File: src/rtl/uart_tx_if.sv
`default_nettype none
// ============================================================================
// Module      : uart_tx_if
// Description : Byte-level valid/ready handshake into the UART transmitter.
// Revision    : 1.0 - initial release
// ============================================================================
interface uart_tx_if;
    logic [7:0] tx_data;
    logic       tx_valid;
    logic       tx_ready;

    modport master (output tx_data, output tx_valid, input  tx_ready);
    modport slave  (input  tx_data, input  tx_valid, output tx_ready);
endinterface
`default_nettype wire

File: src/rtl/uart_tx.sv
`default_nettype none
// ============================================================================
// Module      : uart_tx
// Description : UART serializer with a one-entry holding register, 5-8 data
//               bits LSB first, optional parity and one or two stop bits.
// Revision    : 1.0 - initial release
// ============================================================================
module uart_tx (
    input  wire         clk_i,
    input  wire         rst_i,
    input  wire         cfg_en_i,
    input  wire  [15:0] cfg_div_i,
    input  wire         cfg_parity_en_i,
    input  wire  [1:0]  cfg_parity_sel_i,
    input  wire  [1:0]  cfg_bits_i,
    input  wire         cfg_stop_bits_i,
    uart_tx_if.slave    tx_if,
    output logic        tx_o,
    output logic        busy_o
);

    typedef enum logic [2:0] {
        S_IDLE   = 3'd0,
        S_START  = 3'd1,
        S_DATA   = 3'd2,
        S_PARITY = 3'd3,
        S_STOP   = 3'd4
    } state_t;

    state_t      r_state;
    state_t      w_state_nxt;
    logic        r_hold_valid;
    logic [7:0]  r_hold_data;
    logic [7:0]  r_shift;
    logic [7:0]  w_shift_nxt;
    logic [15:0] r_baud;
    logic [2:0]  r_bit_cnt;
    logic [2:0]  w_bit_cnt_nxt;
    logic        r_xor;
    logic        w_xor_nxt;
    logic        r_tx;
    logic        w_tx_nxt;
    logic [1:0]  r_bits;
    logic        r_par_en;
    logic [1:0]  r_par_sel;
    logic        r_stop2;

    logic        w_bit_done;
    logic        w_last_data;
    logic        w_final_stop;
    logic        w_load;
    logic        w_accept;

    // >= rather than == so a live divider shrink cannot strand the counter
    assign w_bit_done   = (r_state != S_IDLE) && (r_baud >= cfg_div_i);
    assign w_last_data  = (r_bit_cnt == {1'b1, r_bits});
    assign w_final_stop = (r_state == S_STOP) && w_bit_done && (!r_stop2 || r_bit_cnt[0]);
    assign w_load       = r_hold_valid && ((r_state == S_IDLE) || w_final_stop);

    assign tx_if.tx_ready = cfg_en_i && !r_hold_valid && !rst_i;
    assign w_accept       = tx_if.tx_valid && tx_if.tx_ready;

    assign tx_o   = r_tx;
    assign busy_o = (r_state != S_IDLE);

    always_comb begin
        w_state_nxt   = r_state;
        w_shift_nxt   = r_shift;
        w_bit_cnt_nxt = r_bit_cnt;
        w_xor_nxt     = r_xor;
        w_tx_nxt      = 1'b1;

        case (r_state)
            S_IDLE: begin
                if (w_load) begin
                    w_state_nxt = S_START;
                    w_shift_nxt = r_hold_data;
                    w_xor_nxt   = 1'b0;
                end
            end
            S_START: begin
                if (w_bit_done) begin
                    w_state_nxt   = S_DATA;
                    w_bit_cnt_nxt = 3'd0;
                end
            end
            S_DATA: begin
                if (w_bit_done) begin
                    w_xor_nxt   = r_xor ^ r_shift[0];
                    w_shift_nxt = {1'b0, r_shift[7:1]};
                    if (w_last_data) begin
                        w_state_nxt   = r_par_en ? S_PARITY : S_STOP;
                        w_bit_cnt_nxt = 3'd0;
                    end else begin
                        w_bit_cnt_nxt = r_bit_cnt + 3'd1;
                    end
                end
            end
            S_PARITY: begin
                if (w_bit_done) begin
                    w_state_nxt   = S_STOP;
                    w_bit_cnt_nxt = 3'd0;
                end
            end
            S_STOP: begin
                if (w_bit_done) begin
                    if (w_final_stop) begin
                        if (w_load) begin
                            w_state_nxt = S_START;
                            w_shift_nxt = r_hold_data;
                            w_xor_nxt   = 1'b0;
                        end else begin
                            w_state_nxt = S_IDLE;
                        end
                        w_bit_cnt_nxt = 3'd0;
                    end else begin
                        w_bit_cnt_nxt = 3'd1;
                    end
                end
            end
            default: begin
                w_state_nxt = S_IDLE;
            end
        endcase

        // Line level for the state being entered, so tx_o stays a flop output
        case (w_state_nxt)
            S_START:  w_tx_nxt = 1'b0;
            S_DATA:   w_tx_nxt = w_shift_nxt[0];
            S_PARITY: begin
                case (r_par_sel)
                    2'b00:   w_tx_nxt = ~w_xor_nxt;
                    2'b01:   w_tx_nxt = w_xor_nxt;
                    2'b10:   w_tx_nxt = 1'b0;
                    default: w_tx_nxt = 1'b1;
                endcase
            end
            default:  w_tx_nxt = 1'b1;
        endcase
    end

    always_ff @(posedge clk_i) begin
        if (rst_i || !cfg_en_i) begin
            r_state      <= S_IDLE;
            r_hold_valid <= 1'b0;
            r_hold_data  <= 8'd0;
            r_shift      <= 8'd0;
            r_baud       <= 16'd0;
            r_bit_cnt    <= 3'd0;
            r_xor        <= 1'b0;
            r_tx         <= 1'b1;
            r_bits       <= 2'd0;
            r_par_en     <= 1'b0;
            r_par_sel    <= 2'd0;
            r_stop2      <= 1'b0;
        end else begin
            r_state   <= w_state_nxt;
            r_shift   <= w_shift_nxt;
            r_bit_cnt <= w_bit_cnt_nxt;
            r_xor     <= w_xor_nxt;
            r_tx      <= w_tx_nxt;

            if (w_bit_done || (r_state == S_IDLE)) begin
                r_baud <= 16'd0;
            end else begin
                r_baud <= r_baud + 16'd1;
            end

            if (w_load) begin
                r_hold_valid <= 1'b0;
                r_bits       <= cfg_bits_i;
                r_par_en     <= cfg_parity_en_i;
                r_par_sel    <= cfg_parity_sel_i;
                r_stop2      <= cfg_stop_bits_i;
            end else if (w_accept) begin
                r_hold_valid <= 1'b1;
                r_hold_data  <= tx_if.tx_data;
            end
        end
    end

endmodule
`default_nettype wire

File: src/flat_wrapper.sv
// flat-port wrapper written by rule: the top's interface ports become plain ports
module uart_tx_flat 
  (clk_i, rst_i, cfg_en_i, cfg_div_i, cfg_parity_en_i, cfg_parity_sel_i, cfg_bits_i, cfg_stop_bits_i, tx_o, busy_o, tx_if_tx_data, tx_if_tx_valid, tx_if_tx_ready);
  uart_tx_if tx_if_i ();
  input  wire clk_i;
  input  wire rst_i;
  input  wire cfg_en_i;
  input  wire  [15:0] cfg_div_i;
  input  wire cfg_parity_en_i;
  input  wire  [1:0] cfg_parity_sel_i;
  input  wire  [1:0] cfg_bits_i;
  input  wire cfg_stop_bits_i;
  output logic tx_o;
  output logic busy_o;
  input wire logic [$bits(tx_if_i.tx_data)-1:0] tx_if_tx_data;
  input wire logic [$bits(tx_if_i.tx_valid)-1:0] tx_if_tx_valid;
  output wire logic [$bits(tx_if_i.tx_ready)-1:0] tx_if_tx_ready;
  assign tx_if_i.tx_data = tx_if_tx_data;
  assign tx_if_i.tx_valid = tx_if_tx_valid;
  assign tx_if_tx_ready = tx_if_i.tx_ready;
  uart_tx u_core (.clk_i(clk_i), .rst_i(rst_i), .cfg_en_i(cfg_en_i), .cfg_div_i(cfg_div_i), .cfg_parity_en_i(cfg_parity_en_i), .cfg_parity_sel_i(cfg_parity_sel_i), .cfg_bits_i(cfg_bits_i), .cfg_stop_bits_i(cfg_stop_bits_i), .tx_if(tx_if_i), .tx_o(tx_o), .busy_o(busy_o));
endmodule
File: config.mk
export PLATFORM = ihp-sg13g2
export DESIGN_NAME = uart_tx_flat
export DESIGN_NICKNAME = d
export VERILOG_FILES = /design/src/rtl/uart_tx_if.sv /design/src/rtl/uart_tx.sv /design/src/flat_wrapper.sv
export SDC_FILE = /design/constraint.sdc
export NUM_CORES = 1
export LEC_CHECK = 0
export ABC_AREA = 1
export BUFFER_PORTS_ARGS = -buffer_cell sg13g2_buf_2
export CAP_MARGIN = 20
export CORE_ASPECT_RATIO = 1.2
export CORE_UTILIZATION = 40
export CTS_CLUSTER_DIAMETER = 80
export DETAILED_ROUTE_END_ITERATION = 12
export PLACE_DENSITY = 0.68
export SYNTH_ARGS = -nofsm -noshare
export SYNTH_HDL_FRONTEND = slang
export SYNTH_SLANG_ARGS = --single-unit
File: constraint.sdc
create_clock -name clk_i -period 4.5 [get_ports clk_i]
set_clock_uncertainty 0.15 [all_clocks]
set_input_delay 0.45 -clock clk_i [delete_from_list [all_inputs] [get_ports clk_i]]
set_output_delay 0.45 -clock clk_i [all_outputs]
set_load 0.03 [all_outputs]
=== Yosys cells after proc, flatten, opt, wreduce, memory -nomap -nowiden ===
Cells that the tools add are included.

* Add/sub/neg operators: 2
* Magnitude comparators: 1
* Equal/unequal tests: 14
* Mux-type cells: 28
* Bitwise gates (word level): 3
* Reductions and logical operators: 26

{| class="wikitable"
|+ Operators with widths
! operator !! number
|-
| $mux W3 || 12
|-
| $mux W8 || 4
|-
| $pmux W8 S3 || 1
|-
| $add A16 B1 Y16 const B || 1
|-
| $ge A16 B16 Y1 || 1
|-
| $pmux W3 S5 || 1
|-
| $eq A3 B2 Y1 const B || 4
|-
| $pmux W1 S3 || 3
|-
| $pmux W3 S3 || 1
|-
| $reduce_bool A3 Y1 || 3
|-
| $ne A2 B1 Y1 const B || 4
|-
| $reduce_and A4 Y1 || 2
|-
| $logic_and A1 B1 Y1 || 7
|-
| $eq A3 B1 Y1 const B || 2
|-
| $mux W1 || 6
|-
| $reduce_or A2 Y1 || 3
|-
| $logic_not A1 Y1 || 4
|-
| $logic_or A1 B1 Y1 || 4
|-
| $add A3 B1 Y3 const B || 1
|-
| $eq A3 B3 Y1 || 1
|-
| $eq A3 B3 Y1 const B || 1
|-
| $logic_not A3 Y1 || 1
|-
| $eq A2 B1 Y1 const B || 1
|-
| $eq A2 B2 Y1 const B || 1
|-
| other kinds (4) || 5
|}

* Flip-flop bits (word level): 47
* Bits of input ports: 34
* Output and inout bits: 3
* Word-level logic and storage cells: 87

=== Logic depth before layout (Yosys ltp) ===
Gate-level depths: netlist of the first run.

* Depth in word-level cells: 13
* Mapped depth: 25

=== Worst setup path after synthesis of the first run ===
OpenSTA, ideal clock, no wires.

* Path kind: input to register
* From: input cfg_div_i[1]
* To: register u_core.r_tx (netlist: u_core.tx_o)
* Library setup time: 0.117 ns
* Data arrival time: 1.553 ns
* Setup slack: 2.680 ns
* Cell stages on the path: 24
* Buffers on the path: 1
* Cells stage by stage: nor2_1 nor2_2 nand2_2 nand2_2 nand2_1 nand2_1 nand2_1 nand2_1 nand2_1 nand2_1 nand2_1 nand2_2 nand2_2 buf_8 nand3_1 nand2_1 nand2_2 nand2_2 nand3_1 nand2_1 nand2_1 nand2_1 nand2_1 nand2_1

* Longest elaborated chain between the ends: 13

{| class="wikitable"
|+ RTL lines
! element !! line !! source
|-
| start, declared || flat_wrapper.sv:8 || <nowiki>input wire [15:0] cfg_div_i;</nowiki>
|-
| $ge A16 B16 Y1 * || uart_tx.sv:55 || <nowiki>assign w_bit_done = (r_state != S_IDLE) && (r_baud >= cfg_div_i);</nowiki>
|-
| $logic_and A1 B1 Y1 * || uart_tx.sv:55 ||
|-
| $logic_and A1 B1 Y1 (2 in a row) || uart_tx.sv:57 || <nowiki>assign w_final_stop = (r_state == S_STOP) && w_bit_done && (!r_stop2 || r_bit_cnt[0]);</nowiki>
|-
| $logic_or A1 B1 Y1 || uart_tx.sv:58 || <nowiki>assign w_load = r_hold_valid && ((r_state == S_IDLE) || w_final_stop);</nowiki>
|-
| $logic_and A1 B1 Y1 || uart_tx.sv:58 ||
|-
| $mux W1 || uart_tx.sv:75, uart_tx.sv:108 ||
|-
| $mux W1 || uart_tx.sv:107 || <nowiki>if (w_final_stop) begin</nowiki>
|-
| $mux W1 || uart_tx.sv:106 || <nowiki>if (w_bit_done) begin</nowiki>
|-
| $pmux W1 S3 || uart_tx.sv:73 || <nowiki>case (r_state)</nowiki>
|-
| $not A1 Y1 || uart_tx.sv:132 || <nowiki>2'b00: w_tx_nxt = ~w_xor_nxt;</nowiki>
|-
| $pmux W1 S3 || uart_tx.sv:131 || <nowiki>case (r_par_sel)</nowiki>
|-
| $pmux W1 S3 * || uart_tx.sv:127 || <nowiki>case (w_state_nxt)</nowiki>
|-
| end signal, assigned || uart_tx.sv:161 || <nowiki>r_tx <= w_tx_nxt;</nowiki>
|-
| end, declared || uart_tx.sv:41 || <nowiki>logic r_tx;</nowiki>
|}

Mark *: on every way between the ends. The rest lies on a longest branch, timed or not. The select of a mux whose other input is x is not followed.
A chain may end at the register's enable or synchronous reset.

=== Worst setup path in the final report of the first run ===
* From: input cfg_en_i
* To: output tx_if_tx_ready

* Longest elaborated chain between the ends: 2

{| class="wikitable"
|+ RTL lines
! element !! line !! source
|-
| start, declared || flat_wrapper.sv:7 || <nowiki>input wire cfg_en_i;</nowiki>
|-
| $logic_and A1 B1 Y1 (2 in a row) || uart_tx.sv:60 || <nowiki>assign tx_if.tx_ready = cfg_en_i && !r_hold_valid && !rst_i;</nowiki>
|-
| end, declared || flat_wrapper.sv:17 || <nowiki>output wire logic [$bits(tx_if_i.tx_ready)-1:0] tx_if_tx_ready;</nowiki>
|}

No other way between the ends.

==> results of run 1 <==
[worst max-delay path: stages]
cell,delay [ps]
buf_2,50
nor2b_1,220
buf_1,230
inv_1,160
nor2_1,120
buf_2,140
[cell families (layout without fill, tap and decap cells)]
family                    count (synthesis)  after routing  share of synthesized area, %
DFF                                      47             47                          47.4
AOI/OAI and AO/OA                        71             71                          14.1
buffers and inverters                    71            120                          8.96
xor gates and xnor gates                  4              4                          1.19
muxes                                     6              6                          2.24
and+or+nand+nor                         149            149                          25.9
other                                     1             47                         0.149
[layer usage]
metal	up-vias	track usage, %	wire length (microns)
Metal2	948	14.5	4430
Metal1	1307	-	-
Metal3	40	7.75	3070
Metal4	0	0	178
Metal5	-	0	0
[cells in the final DEF, fill, tap and decap left out, drive strengths merged]
cell	n
inv	63
nand2	58
buf	57
dfrbpq	47
tiehi	47
nor2	47
a21oi	30
o21ai	26
nor3	19
a22oi	12
nand3	11
mux2	6
nand4	5
nor2b	4
nand2b	3
xnor2	3
a221oi	3
and3	1
xor2	1
and2	1
[cells in the mapped netlist, types with 2 or more instances]
library cell   n
inv_1         56
dfrbpq_1      47
nand2_1       46
nor2_1        39
a21oi_1       29
o21ai_1       26
nor3_1        17
a22oi_1       12
nand2_2       12
nand3_1       11
nor2_2         8
buf_1          7
mux2_1         6
inv_2          5
nand4_1        5
nor2b_1        4
a221oi_1       3
nand2b_1       3
xnor2_1        3
nor3_2         2
[power groups by stage]
stage | Combinational [mW] | Clock [mW] | Sequential (mW)
2_1_floorplan | 0.0215 | 0 | 0.577
3_3_place_gp | 0.0361 | 0 | 0.577
3_5_place_dp | 0.0370 | 0 | 0.577
4_1_cts | 0.0371 | 0.168 | 0.569
5_1_grt | 0.0424 | 0.185 | 0.569
6_report | 0.0374 | 0.160 | 0.570
[per-stage QoR]
step	utilization (%)	hold slack, ps	worst slack (ps)
final	48.2	146	2530
after global routing	48.2	170	2420
after CTS	48.2	149	2510
after detailed placement	47.0	136	2380
after global placement	47.0	132	2450
after floorplan	-	109	2680
[final timing paths]
kind	start	end	slack [ps]
setup / recovery	cfg_en_i	tx_if_tx_ready	2530
hold / removal	u_core.r_hold_data[5]	u_core.r_hold_data[5]	150
setup reg to reg	u_core.r_baud[11]	u_core.tx_o	2650
hold reg to reg	u_core.r_hold_data[5]	u_core.r_hold_data[5]	150
[area by class of cell]
type                            instances  area [sq um]
Clock buffer                            9           131
Clock inverter                          1          5.44
Fill cell                             727          6090
Inverter                               62           352
Multi-Input combinational cell        230          2120
Sequential cell                        47          2300
Tie cell                               47           341
Timing Repair Buffer                   48           414
[registers in the layout, summed over array words and instances, names as in the netlist, 2 cells and up]
signal,cells
u_core.r_baud,16
u_core.r_bit_cnt,3
u_core.r_bits,2
u_core.r_hold_data,8
u_core.r_par_sel,2
u_core.r_shift,8
u_core.r_state,3
==> results.py, run 1 <==
metrics = {
    "status": {
        "outcome": "finished, final reports clean",
    },
    "layout": {
        "areaGrowthSynthToFinish_pct": 16.5,
        "final_cell_area_sq_um": 5660,
        "fin_nets": 479,
        "drive_above_1_share_pct": 16.7,
        "fin_cells": 444,
        "diodes": 0,
    },
    "drt": {
        "antenna_left": 0,
        "drc": 0,
        "viasPerCell": 5.17,
        "via_count": 2295,
        "drt_iter0_drc": 109,
        "avgRoutedWirePerCell_microns": 17.3,
        "dr.pass1.iters": 4,
        "totalWireLength_mm": 7.68,
    },
    "synthesis": {
        "syn_avg_cell_area_sq_um": 13.9,
        "yosysSeqAreaShare_pct": 47.4,
        "ys_warn_count": 1,
        "ys_seq_elements": 47,
        "synth_top_area_share_pct": 47.4,
        "yosysTopAreaCell": "dfrbpq_1",
        "synth_area_leaders": "dfrbpq_1 47%, nand2_1 6.9%, inv_1 6.3%",
        "yosys.cell_types.count": 28,
        "netlist_instances": 349,
        "synth_area_sq_um": 4860,
        "synthFlopType": "dfrbpq_1",
    },
    "power": {
        "power_density_nw_per_um2": 136,
        "leakage_nw": 396,
        "power.share.switching_pct": 14.2,
        "power_mw": 0.767,
        "p_comb_share_pct": 4.9,
        "power_frac_seq_pct": 74.3,
        "clkPwrFrac_pct": 20.8,
        "power.switching_mw": 0.109,
        "ir_drop_uv": 1300,
        "internal-power_mw": 0.658,
    },
    "clock_tree": {
        "clock_latency_ps": 230,
        "tritoncts": "built",
        "clkTransAtPathRegs_ps": 40,
        "htree_levels": 3,
        "postCtsSetupRepairBufs": 0,
        "cts_resized": 0,
        "cts_hold_buf": 0,
        "clock-root-buffer": "buf_4",
        "cts_buffer_depth": 2,
        "cts_buffers": 9,
        "cts_sinks": 47,
    },
    "sta": {
        "final-hold-violation-count": 0,
        "worst_pin_slew_ps": 309,
        "setup_tns_ps": 0,
        "fmax_ghz": 0.507,
        "slew_headroom_pct": 87.7,
        "grt_setup_unrepaired": "false",
        "finalCritPeriodShare_pct": 43.9,
        "slew_viol_final": 0,
        "drv_fanout": 0,
        "final.min_clock_period_ps": 1970,
        "setup_viol": 0,
    },
    "critical_path": {
        "arrival_ps": 1370,
        "cp.required_ps": 3900,
        "critical_path_class": "in2out",
        "startpoint_type": "primary input",
        "crit_fanout": 7,
        "ff2ff_path_depth": 20,
        "cp-end-kind": "output pin",
    },
    "die": {
        "rows": 31,
        "tap_cells": 0,
        "die_y_microns": 156,
        "ios": 37,
        "start_util_pct": 41.3,
        "core_sq_um": 11800,
        "die_area_sq_um": 21100,
        "die_w_microns": 136,
    },
    "global_route": {
        "grt_pass1_wl_mm": 13.1,
        "grt_overflow_total": 0,
        "antenna_found_initial": 0,
        "grt_pass1_vias": 2351,
        "grt.total_usage_pct": 5.38,
        "grt_max_degree": 9,
    },
    "hold_path": {
        "min_path_cells": 2,
        "hold_path_class": "reg2reg",
    },
    "placement": {
        "io_buffer_count": 36,
        "dp.cells": 434,
        "dp_hpwl_mm": 6.25,
        "placed_area_sq_um": 5520,
        "place_congestion": 0.482,
    },
    "flow_run": {
        "drv_cap": 0,
    },
}
Note: power is estimated with default switching activity, not from simulation.
==> run 2, diff against run 1 <==
PLACE_DENSITY = 0.71   (was 0.68)
clock period = 1.78 ns   (was 4.5 ns; I/O delays follow)
==> results.py, run 2 (synthesis results as in run 1) <==
metrics = {
    "status": {
        "outcome": "complete, but fails checks",
        "violations": "setup timing",
    },
    "sta": {
        "setup_tns_ps": -316,
        "worst_hold_slack_ps": 13.7,
        "drv_fanout": 0,
        "setup_viol": 13,
        "grt_setup_unrepaired": "true",
        "final.min_clock_period_ps": 1870,
        "final-hold-violation-count": 0,
        "slew_viol_final": 0,
        "fin_ws_ps": -93.8,
        "finalCritPeriodShare_pct": 105,
        "worst_pin_slew_ps": 277,
        "fmax_ghz": 0.534,
        "slew_headroom_pct": 88.9,
    },
    "power": {
        "leakage_nw": 365,
        "power.switching_mw": 0.290,
        "clkPwrFrac_pct": 20.9,
        "power_density_nw_per_um2": 312,
        "internal-power_mw": 1.68,
        "ir_drop_uv": 4260,
        "p_comb_share_pct": 6.1,
        "power.share.switching_pct": 14.7,
        "power_frac_seq_pct": 73.1,
        "power_mw": 1.97,
    },
    "clock_tree": {
        "htree_levels": 3,
        "clkTransAtPathRegs_ps": 50,
        "clock-root-buffer": "buf_4",
        "cts_buffers": 9,
        "cts_sinks": 47,
        "clock_latency_ps": 230,
        "cts_buffer_depth": 2,
        "tritoncts": "built",
    },
    "layout": {
        "largest_reg_flops": 16,
        "drive_above_1_share_pct": 25.1,
        "reg_top3": "u_core.r_baud x16, u_core.r_hold_data x8, u_core.r_shift x8",
        "areaGrowthSynthToFinish_pct": 30.2,
        "fin_nets": 522,
        "diodes": 0,
        "top_register": "u_core.r_baud",
        "fin_cells": 487,
        "final_cell_mix": "54 x inv_1, 47 x tiehi, 41 x dfrbpq_1",
        "mostFrequentLayoutCell": "inv_1",
    },
    "global_route": {
        "grt_use_metal3_pct": 7.76,
        "metal4_usage_pct": 0.261,
        "grt.total_usage_pct": 5.58,
        "grt_busiest_layer": "Metal2",
        "grt_max_degree": 9,
        "grt_pass1_vias": 2427,
        "grt_pass1_wl_mm": 13.5,
        "antenna_found_initial": 0,
        "grt_use_metal2_pct": 15.1,
        "grt_overflow_total": 0,
    },
    "critical_path": {
        "critical_path_class": "reg2reg",
        "cp.required_ps": 1750,
        "cp-end-kind": "flip-flop",
        "crit_fanout": 7,
        "arrival_ps": 1840,
        "startpoint": "u_core.r_baud[10]",
        "r2r_start": "u_core.r_baud[10]",
        "startpoint_type": "flip-flop",
    },
    "die": {
        "rows": 31,
        "die_y_microns": 156,
        "ios": 37,
        "die_w_microns": 136,
        "tap_cells": 0,
        "core_sq_um": 11800,
        "start_util_pct": 41.3,
        "die_area_sq_um": 21100,
    },
    "drt": {
        "totalWireLength_mm": 8.64,
        "antenna_left": 0,
        "viasPerCell": 5.00,
        "drc": 0,
        "drt_iter0_drc": 127,
        "dr.pass1.iters": 4,
        "via_count": 2434,
        "avgRoutedWirePerCell_microns": 17.7,
    },
    "placement": {
        "dp.cells": 441,
        "io_buffer_count": 36,
        "dp_hpwl_mm": 6.38,
        "place_congestion": 0.486,
        "place_ws_ps": -40.1,
    },
    "hold_path": {
        "hold_path_class": "in2reg",
        "hold_start": "cfg_parity_en_i",
    },
    "flow_run": {
        "drv_cap": 0,
    },
}
run 2: cell count changes in the layout (fill, tap and decap cells not counted), sizes merged:
cell and delta:
buf +31, dlygate4sd3 +12
run 2: timing repair:
item / in CTS / in global routing
pin swaps: 3 / 17
cloned: 0 / 0
resized for setup: 4 / 47
hold buffers: 11 / 1
setup endpoints to repair: 1 / 25
setup buffers: 1 / 23
hold endpoints to repair: 11 / 1
run 2: stage by stage:
step           cell area [sq um]  utilization, %
2_1_floorplan               5190               -
3_3_place_gp                5590            47.6
3_5_place_dp                5590            47.6
4_1_cts                     5940            50.5
5_1_grt                     6330            53.8
6_report                    6330            53.8
run 2: path summary, 6_finish.rpt:
check / end / slack (ps) / cells past startpoint
worst min-delay path: u_core.r_par_en / 10 / 3
worst max register to register: u_core.tx_o / -90 / 17
worst max-delay path: u_core.tx_o / -90 / 17
worst min register to register: u_core.r_baud[0] / 120 / 1
run 2: area by class of cell:
cell class              instances  area [sq um]
clock buffers                   9           131
clock inverters                 1          5.44
fillers                       681          5430
inverters                      62           361
multi-input cells             230          2240
flip-flops and latches         47          2310
tie cells                      47           341
repair buffers                 91           934
run 2: critical path, cell delays in order (launching register included):
cell,delay (ps)
dfrbpq_2,210
inv_4,30
o21ai_1,100
nor3_2,70
buf_1,70
a221oi_1,200
nand2_2,100
nand2_2,50
nand2_2,120
buf_8,120
buf_8,70
nor2_2,70
a21oi_1,60
o21ai_1,120
nor2_2,70
a21oi_2,60
nand2_1,60
nand2_1,30
run 2: metal layers:
metal,wire length (microns),share of wire (%)
Metal4,433,5.0
Metal2,5080,59
Metal5,0,0
Metal3,3120,36
run 2: power by group through the flow:
stage | Sequential, mW | Clock [mW] | Combinational [mW]
floorplan | 1.46 | 0 | 0.0543
global placement | 1.46 | 0 | 0.0923
detailed placement | 1.46 | 0 | 0.0951
CTS | 1.44 | 0.433 | 0.110
global route | 1.44 | 0.474 | 0.134
finish | 1.44 | 0.412 | 0.120
==> run 3, diff against run 2 <==
ABC_AREA = 0   (was 1)
GPL_TIMING_DRIVEN = 0   (was default)
PLACE_DENSITY = 0.7   (was 0.71)
TNS_END_PERCENT = 1   (was default)
==> results.py, run 3 <==
metrics = {
    "power": {
        "power_density_nw_per_um2": 293,
        "leakage_nw": 418,
        "power_mw": 1.99,
        "ir_drop_uv": 10300,
    },
    "sta": {
        "final-hold-violation-count": 0,
        "final.min_clock_period_ps": 1810,
        "setup_viol": 1,
        "slew_viol_final": 0,
        "worst_pin_slew_ps": 315,
        "finalCritPeriodShare_pct": 101,
        "setup_tns_ps": -26.5,
        "drv_fanout": 0,
        "slew_headroom_pct": 87.4,
        "grt_setup_unrepaired": "true",
        "fmax_ghz": 0.554,
        "fin_ws_ps": -26.5,
    },
    "critical_path": {
        "critical_path_class": "reg2reg",
        "startpoint_type": "flip-flop",
        "crit_buf_inv": 2,
        "slowest_delay_ps": 210,
        "cp.required_ps": 1710,
        "crit_fanout": 8,
        "path_delay_family": "simple AND/OR/NAND/NOR gates",
        "r2r_start": "u_core.r_state[0]",
        "arrival_ps": 1740,
        "cp-end-kind": "flip-flop",
        "cp_cell_sequence": "buf_2 -> buf_1 -> nor2_1 -> and2_1 -> nand3_1 -> a22oi_1 -> and2_1 -> a22oi_1 -> xor2_1 -> a221oi_1",
        "critical-path-slowest-cell": "nor2_1",
        "startpoint": "u_core.r_state[0]",
    },
    "clock_tree": {
        "clock-root-buffer": "buf_4",
        "clkTransAtPathRegs_ps": 40,
        "clock_latency_ps": 230,
        "htree_levels": 3,
        "cts_buffer_depth": 2,
        "cts_buffers": 9,
        "cts_sinks": 47,
        "tritoncts": "built",
    },
    "layout": {
        "final_cell_area_sq_um": 6790,
        "diodes": 0,
        "fin_cells": 503,
        "mostFrequentLayoutCell": "tiehi",
        "areaGrowthSynthToFinish_pct": 27.7,
        "fin_nets": 538,
        "largest_reg_flops": 16,
        "fin_util_pct": 52.0,
        "final_cell_mix": "47 x tiehi, 45 x buf_2, 42 x nand2_1",
        "reg_top3": "u_core.r_baud x16, u_core.r_hold_data x8, u_core.r_shift x8",
        "top_register": "u_core.r_baud",
        "drive_above_1_share_pct": 19.3,
    },
    "global_route": {
        "metal4_usage_pct": 0.102,
        "grt.total_usage_pct": 6.17,
        "grt_pass1_vias": 2764,
        "antenna_found_initial": 0,
        "grt_use_metal2_pct": 17.1,
        "grt_busiest_layer": "Metal2",
        "grt_use_metal3_pct": 8.51,
        "grt_pass1_wl_mm": 16.3,
        "grt_max_degree": 9,
        "grt_overflow_total": 0,
    },
    "drt": {
        "drt_iter0_drc": 209,
        "wl_metal3_mm": 4.00,
        "drc": 0,
        "via_count": 2846,
        "viasPerCell": 5.66,
        "antenna_left": 0,
        "wl_metal4_microns": 396,
        "avgRoutedWirePerCell_microns": 20.0,
        "totalWireLength_mm": 10.1,
        "routedLengthmetal2_mm": 5.65,
        "dr.pass1.iters": 4,
    },
    "placement": {
        "dp_hpwl_mm": 7.52,
        "place_congestion": 0.480,
        "placed_area_sq_um": 6080,
        "dp.cells": 454,
        "io_buffer_count": 36,
    },
    "synthesis": {
        "netlist_instances": 359,
        "synth-compound-area-share_pct": 15.6,
        "yosys.cell_types.count": 34,
        "synth_area_leaders": "dfrbpq_1 43%, o21ai_1 5.8%, nand2_1 5.7%",
        "synth_comb_area_leader": "simple AND/OR/NAND/NOR gates",
        "ys_seq_elements": 47,
        "ys_warn_count": 1,
        "synthTopCellsByCount": "47 x dfrbpq_1, 42 x nand2_1, 34 x o21ai_1",
        "synth_area_sq_um": 5320,
        "syn_avg_cell_area_sq_um": 14.8,
        "synth_top_area_share_pct": 43.3,
        "synthXorXnorAreaFrac_pct": 6.27,
        "yosys-mux-area-fraction_pct": 0.341,
        "yosysTopAreaCell": "dfrbpq_1",
        "synthFlopType": "dfrbpq_1",
        "yosysSeqAreaShare_pct": 43.3,
        "synth.most_common_cell": "dfrbpq_1",
        "synthSimpleGateAreaFrac_pct": 27.4,
    },
    "die": {
        "die_w_microns": 140,
        "start_util_pct": 40.8,
        "ios": 37,
        "die_area_sq_um": 22600,
        "tap_cells": 0,
        "rows": 33,
        "core_sq_um": 13100,
        "die_y_microns": 161,
    },
    "hold_path": {
        "hold_start": "tx_if_tx_valid",
        "hold_path_class": "in2reg",
    },
    "status": {
        "violations": "setup timing",
        "outcome": "complete, but fails checks",
    },
    "flow_run": {
        "drv_cap": 0,
    },
}
## run 3: cell type report
cell class,count,area (sq um)
fillers,790,6260
multi-input cells,271,2690
flip-flops and latches,47,2320
repair buffers,88,916
tie cells,47,341
plain buffers,17,258
clock buffers,9,131
inverters,23,127
clock inverters,1,5.44
## run 3: kinds of logic (layout without fill, tap and decap cells)
kind of cell | after synthesis | in the layout
DFF | 47 | 47
and+or+nand+nor | 163 | 163
other | 1 | 47
muxes | 1 | 1
buffers and inverters | 40 | 138
AOI/OAI and AO/OA | 84 | 84
xor gates and xnor gates | 23 | 23
## run 3: what timing repair did
item,in CTS,in global routing
endpoints found under the setup margin,22,30
resized for setup,16,20
pin swaps,9,30
setup buffers,21,5
hold buffers,14,0
endpoints found under the hold margin,14,0
## run 3: power breakdown
| group | switching [mW] | total (mW) | internal, mW |
|---|---|---|---|
| logic | 0.0707 | 0.146 | 0.0750 |
| registers | 0.00373 | 1.44 | 1.43 |
| clock network | 0.221 | 0.409 | 0.188 |
## run 3: worst min-delay path, cell delays in order
cell     delay [ps]
buf_2            70
o21ai_1          90
nor2_1           30
## run 3: per-layer routing
layer | part of all wire, % | vias up
Metal1 | - | 1500
Metal5 | 0.29 | -
Metal2 | 56 | 1254
Metal3 | 40 | 88
Metal4 | 3.9 | 4
## run 3: stage by stage
step | worst slack, ps | hold slack, ps
floorplan | 205 | 126
global placement | -46.2 | 135
detailed placement | -257 | 141
CTS | 5.21 | 7.75
global route | -160 | 17.3
finish | -26.5 | 21.8
## run 3: worst paths after layout
kind / endpoint / slack (ps) / cells past startpoint
hold reg to reg: u_core.r_hold_data[2] / 150 / 2
setup reg to reg: u_core.tx_o / -30 / 10
setup / recovery: u_core.tx_o / -30 / 10
hold / removal: u_core.r_hold_valid / 20 / 3
